**config.mk**
```make
export PLATFORM = asap7
export DESIGN_NAME = hamming_dec_engine
export DESIGN_NICKNAME = d
export VERILOG_FILES = /design/src/rtl/hamming_dec_engine.sv
export SDC_FILE = /design/constraint.sdc
export NUM_CORES = 1
export LEC_CHECK = 0
export ABC_AREA = 1
export ABC_CLOCK_PERIOD_IN_PS = 376
export BUFFER_PORTS_ARGS = -buffer_cell BUFx2_ASAP7_75t_R
export CAP_MARGIN = 10
export CORE_ASPECT_RATIO = 1.1
export CORE_UTILIZATION = 54
export CORNER = TC
export CTS_CLUSTER_DIAMETER = 50
export DETAILED_ROUTE_END_ITERATION = 12
export GPL_ROUTABILITY_DRIVEN = 0
export HOLD_SLACK_MARGIN = 5.0
export PLACE_DENSITY = 0.8
export SYNTH_ARGS = -nofsm -noshare
export SYNTH_HDL_FRONTEND = slang
export SYNTH_SLANG_ARGS = --single-unit
export TNS_END_PERCENT = 10
```
**constraint.sdc**
```tcl
# times in ps, capacitances in fF
create_clock -name clk -period 376 [get_ports clk]
set_clock_uncertainty 10 [all_clocks]
set_input_delay 75.2 -clock clk [delete_from_list [all_inputs] [get_ports clk]]
set_output_delay 75.2 -clock clk [all_outputs]
set_load 0.5 [all_outputs]
```
**src/rtl/hamming_dec_engine.sv**
```systemverilog
// SECDED Hamming(16,11) decoder engine: reads codewords from data memory,
// writes corrected 11-bit messages with error flags back to data memory.
module hamming_dec_engine #(
  parameter int NUM_WORDS = 15,
  parameter int SRC_BASE  = 30,
  parameter int DST_BASE  = 0,
  parameter int AW        = 8
) (
  input  logic          clk,
  input  logic          reset,
  input  logic          req,
  output logic          done,
  output logic          busy,
  output logic [AW-1:0] mem_addr,
  input  logic [7:0]    mem_rdata,
  output logic          mem_wen,
  output logic [7:0]    mem_wdata
);

  localparam int KW = (NUM_WORDS > 1) ? $clog2(NUM_WORDS) : 1;
  localparam logic [KW-1:0] K_LAST = KW'(NUM_WORDS - 1);
  localparam logic [AW-1:0] SRC_A  = AW'(SRC_BASE);
  localparam logic [AW-1:0] DST_A  = AW'(DST_BASE);
  localparam logic [AW-1:0] ONE_A  = AW'(1);

  typedef enum logic [2:0] {IDLE, RD_LO, RD_HI, DECODE, WR_LO, WR_HI} state_t;

  function automatic logic [3:0] syndrome(input logic [15:0] cw);
    logic [3:0] s;
    s = '0;
    for (int i = 1; i < 16; i++) begin
      if (cw[i]) s = s ^ 4'(i);
    end
    return s;
  endfunction

  function automatic logic [10:0] extract(input logic [15:0] cw);
    return {cw[15:9], cw[7:5], cw[3]};
  endfunction

  // Returns {flags, data}; flags 01 = corrected single error, 10 = double error.
  function automatic logic [12:0] decode(input logic [15:0] cw);
    logic [3:0]  s;
    logic        p;
    logic [15:0] fixed;
    logic [1:0]  flags;
    s     = syndrome(cw);
    p     = ^cw;
    fixed = cw;
    flags = 2'b00;
    if (p) begin
      if (s != 4'd0) fixed[s] = ~fixed[s];
      flags = 2'b01;
    end else if (s != 4'd0) begin
      flags = 2'b10;
    end
    return {flags, extract(fixed)};
  endfunction

  state_t          state_q, state_d;
  logic [KW-1:0]   k_q;
  logic            done_q;
  logic [15:0]     cw_p0;
  logic [10:0]     data_p1;
  logic [1:0]      flags_p1;
  logic [AW-1:0]   k_off, src_lo, dst_lo;

  assign k_off  = AW'({k_q, 1'b0});
  assign src_lo = SRC_A + k_off;
  assign dst_lo = DST_A + k_off;
  assign done   = done_q;

  always_comb begin
    state_d   = state_q;
    busy      = 1'b1;
    mem_addr  = '0;
    mem_wen   = 1'b0;
    mem_wdata = '0;
    case (state_q)
      IDLE: begin
        busy = 1'b0;
        if (req) state_d = RD_LO;
      end
      RD_LO: begin
        mem_addr = src_lo;
        state_d  = RD_HI;
      end
      RD_HI: begin
        mem_addr = src_lo + ONE_A;
        state_d  = DECODE;
      end
      DECODE: state_d = WR_LO;
      WR_LO: begin
        mem_addr  = dst_lo;
        mem_wen   = 1'b1;
        mem_wdata = data_p1[7:0];
        state_d   = WR_HI;
      end
      WR_HI: begin
        mem_addr  = dst_lo + ONE_A;
        mem_wen   = 1'b1;
        mem_wdata = {flags_p1, 3'b000, data_p1[10:8]};
        state_d   = (k_q == K_LAST) ? IDLE : RD_LO;
      end
      default: state_d = IDLE;
    endcase
  end

  always_ff @(posedge clk) begin
    if (reset) begin
      state_q <= IDLE;
      k_q     <= '0;
      done_q  <= 1'b0;
    end else begin
      state_q <= state_d;
      case (state_q)
        IDLE: begin
          if (req) begin
            done_q <= 1'b0;
            k_q    <= '0;
          end
        end
        WR_HI: begin
          if (k_q == K_LAST) done_q <= 1'b1;
          else               k_q    <= k_q + 1'b1;
        end
        default: ;
      endcase
    end
  end

  // Stage p0: codeword capture; stage p1: decoded data and flags.
  always_ff @(posedge clk) begin
    case (state_q)
      RD_LO:   cw_p0[7:0]  <= mem_rdata;
      RD_HI:   cw_p0[15:8] <= mem_rdata;
      DECODE:  {flags_p1, data_p1} <= decode(cw_p0);
      default: ;
    endcase
  end

endmodule

```
After elaboration in Yosys (flattened, before gate mapping) --
Index checks and enable logic that the tools add are counted.
Operators by class: add/sub/neg operators 4, multipliers 0, div/mod/pow operators 0, order comparisons 2, equality and inequality tests 9, shift operators 0, mux-type cells 51, bitwise operators 15, reduce and logical (&&, ||, !) cells 8
Operator list (number):
- $mux W4 | 25
- $mux W16 | 2
- $pmux W7 S4 | 1
- $pmux W3 S6 | 1
- $bwmux W16 | 1
- $pmux W8 S2 | 1
- $reduce_xor A16 Y1 | 1
- $mux W3 | 5
- $not A2 Y2 | 6
- $not A3 Y3 | 4
- $mux W1 | 8
- $pmux W4 S2 | 1
- $add A6 B1 Y7 const B | 1
- $add A5 B1 Y6 const B | 1
- $add A5 B5 Y6 const A | 1
- $eq A3 B2 Y1 const B | 2
- $eq A3 B3 Y1 const B | 2
- $mux W2 | 3
- $ne A2 B2 Y1 const B | 3
- $reduce_and A3 Y1 | 2
- $lt A4 B5 Y1 const B | 1
- $add A4 B1 Y4 const B | 1
- $bmux W1 S4 | 1
- $demux W1 S4 | 1
- 11 further kinds | 14
Storage, ports and cells: register bits after elaboration 37, latch bits 0, memory bits (writable) 0, memory bits (read-only) 0, word-level logic and storage cells 96, memories kept 0

Logic depth before layout (Yosys ltp) --
Gate-level depths: netlist (run 1).
word-level depth 51, depth in mapped cells 13

Least setup slack after synthesis (run 1) --
No wires, ideal clock.
kind register -> register, from reg cw_p0[5], to reg data_p1[1], library setup time 20.8 ps, arrival time 343.9 ps, data required time 345.2 ps, path slack 1.3 ps, cell stages (with the launch flop) 13, clock period less this slack 374.7 ps, path through DFFHQNx1 -> XOR2x1 -> XOR2x2 -> NOR2x2 -> OAI21x1 -> AO21x2 -> NOR2x1 -> NOR2x2 -> NAND2x2 -> NAND2x2 -> BUFx12f -> NOR3x1 -> OAI21x1
Between the ends: longest elaborated chain between the ends 35, elaborated cells on any way between the ends 43, classes of those cells order compare: 2; mux: 29; bitwise: 9; reduce/logical: 3
RTL lines:
- start, declared | line 63 | logic [15:0] cw_p0;
- start signal, assigned | line 135 | RD_LO: cw_p0[7:0] <= mem_rdata;
- $mux W3 | line 32 | if (cw[i]) s = s ^ 4'(i);
- $mux W4 | line 134 | case (state_q)
- $not A2 Y2 (no source line)
- $mux W3 | line 32
- $mux W4 | line 134
- $not A3 Y3 (no source line)
- $mux W3 | line 32
- $mux W4 | line 134
- (+19 left out)
- $mux W4 | line 134
- $lt A4 B5 Y1 (not written as such) or $ge A4 B1 Y1 (tied branches) | line 52 | if (s != 4'd0) fixed[s] = ~fixed[s];
- $logic_and A1 B1 Y1 (not written as such) | line 52
- $mux W1 (not written as such) | line 52
- $demux W1 S4 | line 52
- $bwmux W16 | line 52
- $mux W16 | line 52
- $mux W16 (*) | line 51 | if (p) begin
- end signal, assigned | line 137 | DECODE: {flags_p1, data_p1} <= decode(cw_p0);
- end, declared | line 64 | logic [10:0] data_p1;
Every way passes the cells marked *; elsewhere a longest branch is shown, timed or not. The select of a mux whose other input is x is not followed. A chain may end at the register's enable or synchronous reset.

Worst setup path in the final report (run 1) --
from reg cw_p0[3], to reg data_p1[9]
Between the ends: longest elaborated chain between the ends 39, elaborated cells on any way between the ends 48, classes of those cells order compare: 2; mux: 33; bitwise: 10; reduce/logical: 3
RTL lines (line):
- $mux W2 | 32
- $mux W4 | 134
- $mux W3 | 32
- $mux W4 | 134
- $not A2 Y2 (no source line) or $mux W3 (tied branches)
- $mux W3 or $mux W4 (tied branches) | 32, 134
- $mux W4 or $not A2 Y2 (tied branches)
- $mux W3 | 32
- (+23 left out)
- $mux W4 | 134
- $lt A4 B5 Y1 (not written as such) or $ge A4 B1 Y1 (tied branches) | 52
- $logic_and A1 B1 Y1 (not written as such) | 52
- $mux W1 (not written as such) | 52
- $demux W1 S4 | 52
- $bwmux W16 | 52
- $mux W16 | 52
- $mux W16 (*) | 51
Marks and branches as above.

==> flow_summary.toml, run 1 <==
[floorplan]
initial_core_util = 0.5602
die_w_um = 10.07
dieHeight_um = 10.88
die_area_um2 = 109.5
pin_count = 30
coreArea_um2 = 69.05
core.rowCount = 32

[cts]
worstSkewPairLatency_ps = 52
root_buffer = "BUFx2"
clockBufferDepth = 2
clock_sinks = 37
htree_levels = 2
clk_pin_slew_ps = 33
cts_buffers = 5
cts_tree = "done"
holdBufCountCts = 0

[run_status]
violations = "setup timing"
status = "finished, violations left"

[yosys]
syn_inst = 311
yosys-top-cells-count = "DFFHQNx1, INVx1, AO21x1, NAND2x1, NOR2x1"
seq_area_frac_synth = 0.2789
synth_top_area_share = 0.2789
syn_avg_cell_area_um2 = 0.1244
yosysMostFrequentCell = "DFFHQNx1"
synth_warnings = 1
yosys_register_bits = 37
synthTopCellsByArea = "DFFHQNx1, AO21x1, XOR2x2"
yosys.area.top_type = "DFFHQNx1"
syn_area_um2 = 38.68
ys_types = 33
async_flop_share = 0
synth_ff_type = "DFFHQNx1"

[worst_setup_path]
crit_type = "flop to flop"
reg2reg_to = "data_p1[9]"
end_kind = "flop"
crit-reg2reg-launch = "cw_p0[3]"
reg2reg_slack_ps = -2
crit_path_start = "cw_p0[3]"
critPathMaxFanout = 6
critPathRequiredTime_ps = 405
crit_arrival_ps = 407
worst_r2r_path_depth = 10
cp-start-kind = "flop"

[finish]
drive_gt1_frac = 0.3333
utilization = 0.6628
final_area_um2 = 45.77
n_fill_cell = 385
area_delta_synth_final_pct = 18.32
antenna_cells = 0
nets = 387

[drt]
drc_errors = 0
wire_per_inst_um = 1.592
drt-initial-drc-count = 12
vias = 2725
drt_wl_total_um = 699
vias_per_cell = 6.207
first_pass_iters = 4
antenna_left = 0

[timing]
slew_violations = 0
period_needed_ps = 378.2
setup_viol = 4
fin_setup_tns_ps = -5.493
hold_violations = 0
fmax_mhz = 2644
worst_pin_slew_ps = 85.09
post-route-period-util = 1.006
rsz0062_at_grt = "yes"
setup_slack_ps = -2.232
slew_headroom = 0.7341

[global_routing]
grt.overflow.total = 0
grt_usage = 0.08068
grt_max_degree = 18
grt_pass1_wl_um = 1151
grt_pass1_vias = 2633

[worst_hold_path]
whs_path_depth = 2
hold_start = "reset"
hold_end = "state_q[1]"
hold_class = "primary input to flop"

[flow_run]
cap_violations = 0

[place]
detailed_place_hpwl_um = 561.1
dpl_cell_area_um2 = 44.53
place_ws_ps = -8.546
io_buffers = 27
[layout make-up]
class                      instances  area (um^2)  share of cell area
clock buffer                       6       0.5686             0.01242
inverter                          38        1.720             0.03759
multi-input combinational        225        25.21              0.5508
sequential                        37        10.79              0.2357
tap                               64        1.866             0.04078
tie                                2      0.08748            0.001911
timing repair buffer              67        5.526              0.1207
[critical path, stage by stage (launching register included)]
cell and delay (ps):
DFFHQNx1 74, XOR2x1 36, XOR2x2 50, XOR2x2 35, OAI21x1 24, NOR3x1 19, NOR2x1 17, NAND3x1 24
NAND2x2 34, NOR3x1 24, OAI21x1 15
[sequential cells by signal (all words and copies together), names as in the netlist]
signal,cells
cw_p0,16
k_q,4
data_p1,11
state_q,3
done,1
flags_p1,2
[routing by layer]
metal | vias up | routed length (um) | global-route usage
M1 | 1143 | - | -
M2 | 1445 | 246 | 0.1671
M3 | 119 | 373 | 0.1747
M4 | 18 | 62 | 0.02375
M5 | 0 | 17 | 0.02327
M6 | 0 | 0 | 0
M7 | - | 0 | 0
[cell families (layout without fill, tap and decap cells)]
| group | Yosys count | after routing | synth area share |
|---|---|---|---|
| and+or+nand+nor | 105 | 106 | 0.2770 |
| DFF | 37 | 37 | 0.2789 |
| buffers and inverters | 49 | 111 | 0.07350 |
| xor gates and xnor gates | 28 | 28 | 0.1180 |
| other | 1 | 2 | 0.001131 |
| AOI/OAI and AO/OA | 91 | 91 | 0.2514 |
[how the worst max path moves through the flow]
stage	end	slack [ps]	cells past startpoint
global placement	data_p1[9]	-3	11
CTS	data_p1[9]	-10	10
global route	data_p1[9]	-13	11
finish	data_p1[9]	-2	10
detailed placement	data_p1[4]	-9	11
floorplan	data_p1[1]	1	12
[placed cells by master (no fill, tap or decap)]
cell type  instances
AND2x2             7
AND3x1            10
AND4x1             1
AO21x1            34
AO21x2             1
AO22x1             5
AO32x1             4
AOI21x1           12
AOI22x1            1
BUFx10             1
BUFx2             32
BUFx3             39
BUFx6f             1
DFFHQNx1          37
INVx1             34
INVx2              4
NAND2x1           30
NAND2x2            4
NAND3x1            3
NOR2x1            30
NOR2x2             5
NOR3x1            12
OA211x2            2
OA21x2             5
OAI21x1           24
OAI22x1            3
OR2x2              1
OR3x1              2
OR4x1              1
TIELOx1            2
XNOR2x2            5
XOR2x1             5
XOR2x2            18
[stage by stage]
stage               instances  hold slack, ps
floorplan                 312           43.37
global placement          427           44.76
detailed placement        427           45.53
CTS                       435           19.89
global route              439           17.82
finish                    439           21.43
[repair_timing]
item | in CTS | in global routing
setup buffers | 2 | 3
setup endpoints to repair | 12 | 14
pin swaps | 1 | 7
gates cloned | 0 | 1
gates resized for setup | 0 | 4
Power of run 1 is left out: the tool's default activity adds up to more than one toggle a clock period on the data nets, which glitch-free logic cannot reach.
==> run 2, diff against run 1 <==
--- a/config.mk
+++ b/config.mk
@@ -10,13 +10,13 @@
 export BUFFER_PORTS_ARGS = -buffer_cell BUFx2_ASAP7_75t_R
 export CAP_MARGIN = 10
 export CORE_ASPECT_RATIO = 1.1
-export CORE_UTILIZATION = 54
+export CORE_UTILIZATION = 45
 export CORNER = TC
 export CTS_CLUSTER_DIAMETER = 50
 export DETAILED_ROUTE_END_ITERATION = 12
 export GPL_ROUTABILITY_DRIVEN = 0
 export HOLD_SLACK_MARGIN = 5.0
-export PLACE_DENSITY = 0.8
+export PLACE_DENSITY = 0.7
 export SYNTH_ARGS = -nofsm -noshare
 export SYNTH_HDL_FRONTEND = slang
 export SYNTH_SLANG_ARGS = --single-unit
==> run 2 against run 1 <==
  * The run now ends clean
  * Highest routed layer unchanged
  * Sequential share of layout area decreased by 0.27 points
  * Worst hold slack got worse by 3.9 ps
  * Routed wire length increased by 0.72%
  * Register-to-register slack improved by 12 ps
  * Largest cell class unchanged
  * Via count increased by 0.29%
==> flow_summary.toml, run 2 (synthesized netlist as in run 1, its figures left out) <==
[run_status]
status = "finished, final reports clean"

[worst_setup_path]
worst_r2r_path_depth = 11
end_kind = "flop"
critPathRequiredTime_ps = 407
cp-start-kind = "flop"
crit_type = "flop to flop"
reg2reg_to = "data_p1[7]"
reg2reg_slack_ps = 10
crit_path_start = "cw_p0[3]"
crit-reg2reg-launch = "cw_p0[3]"
critPathMaxFanout = 11
crit_arrival_ps = 398

[flow_run]
cap_violations = 0

[finish]
multi_input_area_um2 = 25.02
n_fill_cell = 471
area_delta_synth_final_pct = 19.68
largest_reg_flops = 16
nets = 390
layout_common_cells = "BUFx3, DFFHQNx1, INVx1, AO21x1, BUFx2"
drive_gt1_frac = 0.3421
final_common_cell = "BUFx3"
seq_area_um2 = 10.79
antenna_cells = 0
regMostFlops = "cw_p0"

[cts]
holdBufCountCts = 0
clock_sinks = 37
clockBufferDepth = 2
htree_levels = 2
cts_buffers = 5
worstSkewPairLatency_ps = 54
clk_pin_slew_ps = 35
root_buffer = "BUFx2"
cts_tree = "done"

[timing]
period_needed_ps = 366.4
slew_headroom = 0.7104
rsz0062_at_grt = "yes"
slew_violations = 0
fmax_mhz = 2729
post-route-period-util = 0.9746
setup_slack_ps = 9.552
fin_setup_tns_ps = 0
worst_pin_slew_ps = 92.66
hold_violations = 0
setup_viol = 0

[drt]
wire_per_inst_um = 1.564
antenna_left = 0
wl_m2_um = 263
drt_wl_total_um = 704
first_pass_iters = 3
vias = 2733
wl_m3_um = 381
route.m4.wl_um = 40
drc_errors = 0
vias_per_cell = 6.073
drt-initial-drc-count = 50

[worst_hold_path]
whs_path_depth = 2
hold_end = "state_q[1]"
hold_class = "primary input to flop"
hold_start = "reset"

[floorplan]
die_area_um2 = 127.1
coreArea_um2 = 83.18
pin_count = 30
dieHeight_um = 11.72
core.rowCount = 35
die_w_um = 10.84
initial_core_util = 0.4650

[global_routing]
grt_pass1_wl_um = 1163
grt_max_degree = 18
grt_usage = 0.06963
grt.overflow.total = 0
grt_pass1_vias = 2581

[place]
place_ws_ps = -6.052
io_buffers = 27
detailed_place_hpwl_um = 582.2
run 2: per-stage QoR:
step / instance area (um^2) / std cells / hold WS [ps] / util
after global placement: 44.67 / 432 / 45.01 / 0.5371
after global routing: 46.29 / 450 / 14.14 / 0.5565
after detailed placement: 44.67 / 432 / 46.26 / 0.5371
after floorplan: 38.72 / 312 / 43.37 / -
final: 46.29 / 450 / 17.57 / 0.5565
after CTS: 45.71 / 444 / 18.11 / 0.5495
run 2: worst max-delay path by stage:
stage	endpoint	slack, ps	depth (start not counted)
after CTS	mem_addr[3]	-6	7
after global routing	data_p1[7]	-5	12
after floorplan	data_p1[1]	1	12
final	data_p1[7]	10	11
after global placement	data_p1[5]	-3	11
after detailed placement	data_p1[5]	-6	11
run 2: critical path, stage by stage, from the launching register on:
cell and delay [ps]:
DFFHQNx1 69, XOR2x2 44, XNOR2x2 39, XOR2x2 42, OAI21x1 20, BUFx3 25
OAI21x1 13, OAI21x1 12, AOI21x1 15, BUFx6f 28, NOR3x1 19, OAI21x1 13
run 2: cell type report:
cell class | instances | share of cell area
tap | 70 | 0.04409
tie | 2 | 0.001890
inverter | 38 | 0.03717
sequential | 37 | 0.2331
timing repair buffer | 71 | 0.1298
multi-input combinational | 224 | 0.5405
clock buffer | 7 | 0.01197
clock inverter | 1 | 0.001575
run 2: layer usage:
metal | GRT usage | part of all wire
M7 | 0 | 0
M6 | 0 | 0
M5 | 0.01481 | 0.027
M4 | 0.01925 | 0.057
M3 | 0.1565 | 0.54
M2 | 0.1440 | 0.37
run 2: what timing repair did:
action | CTS | global route
pin swaps | 1 | 4
gates resized for setup | 0 | 4
setup endpoints to repair | 14 | 14
cloned | 0 | 0
setup buffers | 4 | 6
Power of run 2 is left out for the same reason.
==> run 3, diff against run 2 <==
--- a/config.mk
+++ b/config.mk
@@ -5,18 +5,17 @@
 export SDC_FILE = /design/constraint.sdc
 export NUM_CORES = 1
 export LEC_CHECK = 0
-export ABC_AREA = 1
 export ABC_CLOCK_PERIOD_IN_PS = 376
-export BUFFER_PORTS_ARGS = -buffer_cell BUFx2_ASAP7_75t_R
 export CAP_MARGIN = 10
 export CORE_ASPECT_RATIO = 1.1
 export CORE_UTILIZATION = 45
 export CORNER = TC
 export CTS_CLUSTER_DIAMETER = 50
 export DETAILED_ROUTE_END_ITERATION = 12
+export DONT_BUFFER_PORTS = 1
 export GPL_ROUTABILITY_DRIVEN = 0
 export HOLD_SLACK_MARGIN = 5.0
-export PLACE_DENSITY = 0.7
+export PLACE_DENSITY = 0.66
 export SYNTH_ARGS = -nofsm -noshare
 export SYNTH_HDL_FRONTEND = slang
 export SYNTH_SLANG_ARGS = --single-unit
==> run 3 against run 2 <==
  * Critical path depth down 2
  * First-iteration DRC count unchanged
  * Non-clock buffer count is 49 lower
  * Sequential share of layout area grew 3.7 points
  * Sequential cell count unchanged
  * Maximum frequency is 0.97% higher
  * Highest routed layer unchanged
==> flow_summary.toml, run 3 <==
[global_routing]
grt_max_degree = 22
grt_busiest_layer = "M2"
grt_usage = 0.06728
m3_usage = 0.1297
grt_pass1_wl_um = 1071
grt_util_m2 = 0.1602
grt_pass1_vias = 2264
grt.overflow.total = 0
use_m4 = 0.02390

[yosys]
syn_inst = 296
syn_avg_cell_area_um2 = 0.1229
seq_area_frac_synth = 0.2965
synth_warnings = 1
async_flop_share = 0
synth_top_area_share = 0.2965
syn_area_um2 = 36.39
synth_ff_type = "DFFHQNx1"
yosys.area.top_type = "DFFHQNx1"
synthTopCellsByArea = "DFFHQNx1, XNOR2x2, NOR2x1"
ys_types = 29
yosys_register_bits = 37
yosysMostFrequentCell = "DFFHQNx1"
yosys-top-cells-count = "DFFHQNx1, NOR2x1, AO21x1, AND3x1, INVx1"

[run_status]
status = "finished, final reports clean"

[cts]
htree_levels = 2
cts_tree = "done"
post-cts-setup-buffers = 0
root_buffer = "BUFx2"
clk_pin_slew_ps = 37
worstSkewPairLatency_ps = 54
clock_sinks = 37
cts_buffers = 5
clockBufferDepth = 2

[finish]
final_area_um2 = 39.99
regMostFlops = "cw_p0"
layout_common_cells = "DFFHQNx1, NOR2x1, AO21x1"
multi_input_area_um2 = 23.23
drive_gt1_frac = 0.3205
seq_area_um2 = 10.80
nets = 322
antenna_cells = 0
stdcell_count = 380
largest_reg_flops = 16
final_common_cell = "DFFHQNx1"
n_fill_cell = 451
area_delta_synth_final_pct = 9.895

[worst_setup_path]
critPathMaxFanout = 10
crit_type = "flop to flop"
critPathRequiredTime_ps = 405
crit_arrival_ps = 392
cp-start-kind = "flop"
worst_r2r_path_depth = 9
reg2reg_to = "data_p1[6]"
slowest_delay_ps = 77
crit-reg2reg-launch = "cw_p0[3]"
cpMostUsedCell = "XNOR2x2"
cp_cell_sequence = "XNOR2x2 > XNOR2x2 > XOR2x2 > BUFx3 > OR4x1 > AND3x1 > OR3x1 > BUFx6f > AOI21x1"
end_kind = "flop"
cp_slowest_cell = "DFFHQNx1"
reg2reg_slack_ps = 13

[timing]
post-route-period-util = 0.9652
fmax_mhz = 2756
hold_violations = 0
fin_setup_tns_ps = 0
slew_headroom = 0.5449
setup_viol = 0
setup_slack_ps = 13.09
worst_pin_slew_ps = 145.6
period_needed_ps = 362.9
rsz0062_at_grt = "no"
slew_violations = 0

[floorplan]
die_area_um2 = 120.9
initial_core_util = 0.4646
coreArea_um2 = 78.32
dieHeight_um = 11.43
die_w_um = 10.57
pin_count = 30
core.rowCount = 34

[drt]
vias_per_cell = 6.432
drt-initial-drc-count = 50
vias = 2444
drc_errors = 0
wire_per_inst_um = 1.703
first_pass_iters = 4
drt_wl_total_um = 647
antenna_left = 0

[place]
place_ws_ps = 8.153
dp_cells = 370
detailed_place_hpwl_um = 505.7
dpl_cell_area_um2 = 38.99
io_buffers = 0

[worst_hold_path]
hold_start = "mem_rdata[1]"
hold_end = "cw_p0[9]"
hold_class = "primary input to flop"
whs_path_depth = 1

[flow_run]
cap_violations = 0
run 3: cell types whose count changed in the layout (fill, tap and decap cells not counted), sizes merged, moves of 7 or more:
| cell | previous run | this run |
|---|---|---|
| INV | 39 | 25 |
| BUF | 78 | 30 |
| XOR2 | 23 | 10 |
| OR3 | 2 | 9 |
| AND2 | 7 | 22 |
| AO21 | 35 | 27 |
| AND3 | 10 | 26 |
| NOR3 | 12 | 0 |
| XNOR2 | 5 | 21 |
| NAND2 | 33 | 19 |
| OA211 | 2 | 10 |
| NOR2 | 35 | 28 |
| OAI21 | 24 | 2 |
run 3: logic make-up (layout without fill, tap and decap cells):
logic type	after synthesis	in the layout	synth area share
buffers and inverters	40	55	0.06410
other	1	2	0.001202
flip-flops	37	37	0.2965
XOR/XNOR	31	31	0.1390
adder cells (fa/ha/maj)	1	1	0.003606
AO/OA/AOI/OAI	76	76	0.2296
AND/OR/NAND/NOR	110	110	0.2660
run 3: metal layers:
layer,share of wire,routed length [um]
M2,0.44,283
M3,0.46,299
M4,0.079,51
M5,0.020,13
M6,0,0
M7,0,0
run 3: final cells by class:
class                   count  area share
clock buffers               8     0.02114
multi-input cells         218      0.5808
well taps                  68     0.04958
repair buffers             22     0.04885
tie cells                   2    0.002187
flip-flops and latches     37      0.2701
inverters                  25     0.02734
run 3: worst max-delay path by stage:
stage | start | to | slack (ps) | cells after the start
4_1_cts | cw_p0[11] | data_p1[7] | 5 | 9
3_5_place_dp | cw_p0[11] | data_p1[2] | 8 | 9
6_report | cw_p0[3] | data_p1[6] | 13 | 9
2_1_floorplan | cw_p0[13] | data_p1[7] | 17 | 9
5_1_grt | state_q[0] | mem_addr[5] | 0.5 | 4
3_3_place_gp | cw_p0[11] | data_p1[2] | 11 | 9
run 3: timing repair:
item,in CTS,in global routing
hold endpoints to repair,1,1
endpoints found under the setup margin,0,10
gates resized for setup,0,1
hold buffers,1,1
run 3: through the flow:
step / utilization / hold slack (ps)
4_1_cts: 0.5095 / 7.824
3_5_place_dp: 0.4978 / 45.63
6_report: 0.5106 / 9.327
3_3_place_gp: 0.4978 / 45.22
2_1_floorplan: - / 43.53
5_1_grt: 0.5106 / 5.133
run 3: worst max-delay path: cells and delay by family, from the launching register on:
| kind | cells | cell delay [ps] |
|---|---|---|
| and+or+nand+nor | 3 | 82 |
| buffers and inverters | 2 | 51 |
| xor gates and xnor gates | 3 | 114 |
| DFF | 1 | 77 |
| AOI/OAI and AO/OA | 1 | 13 |
Power of run 3 is left out for the same reason.
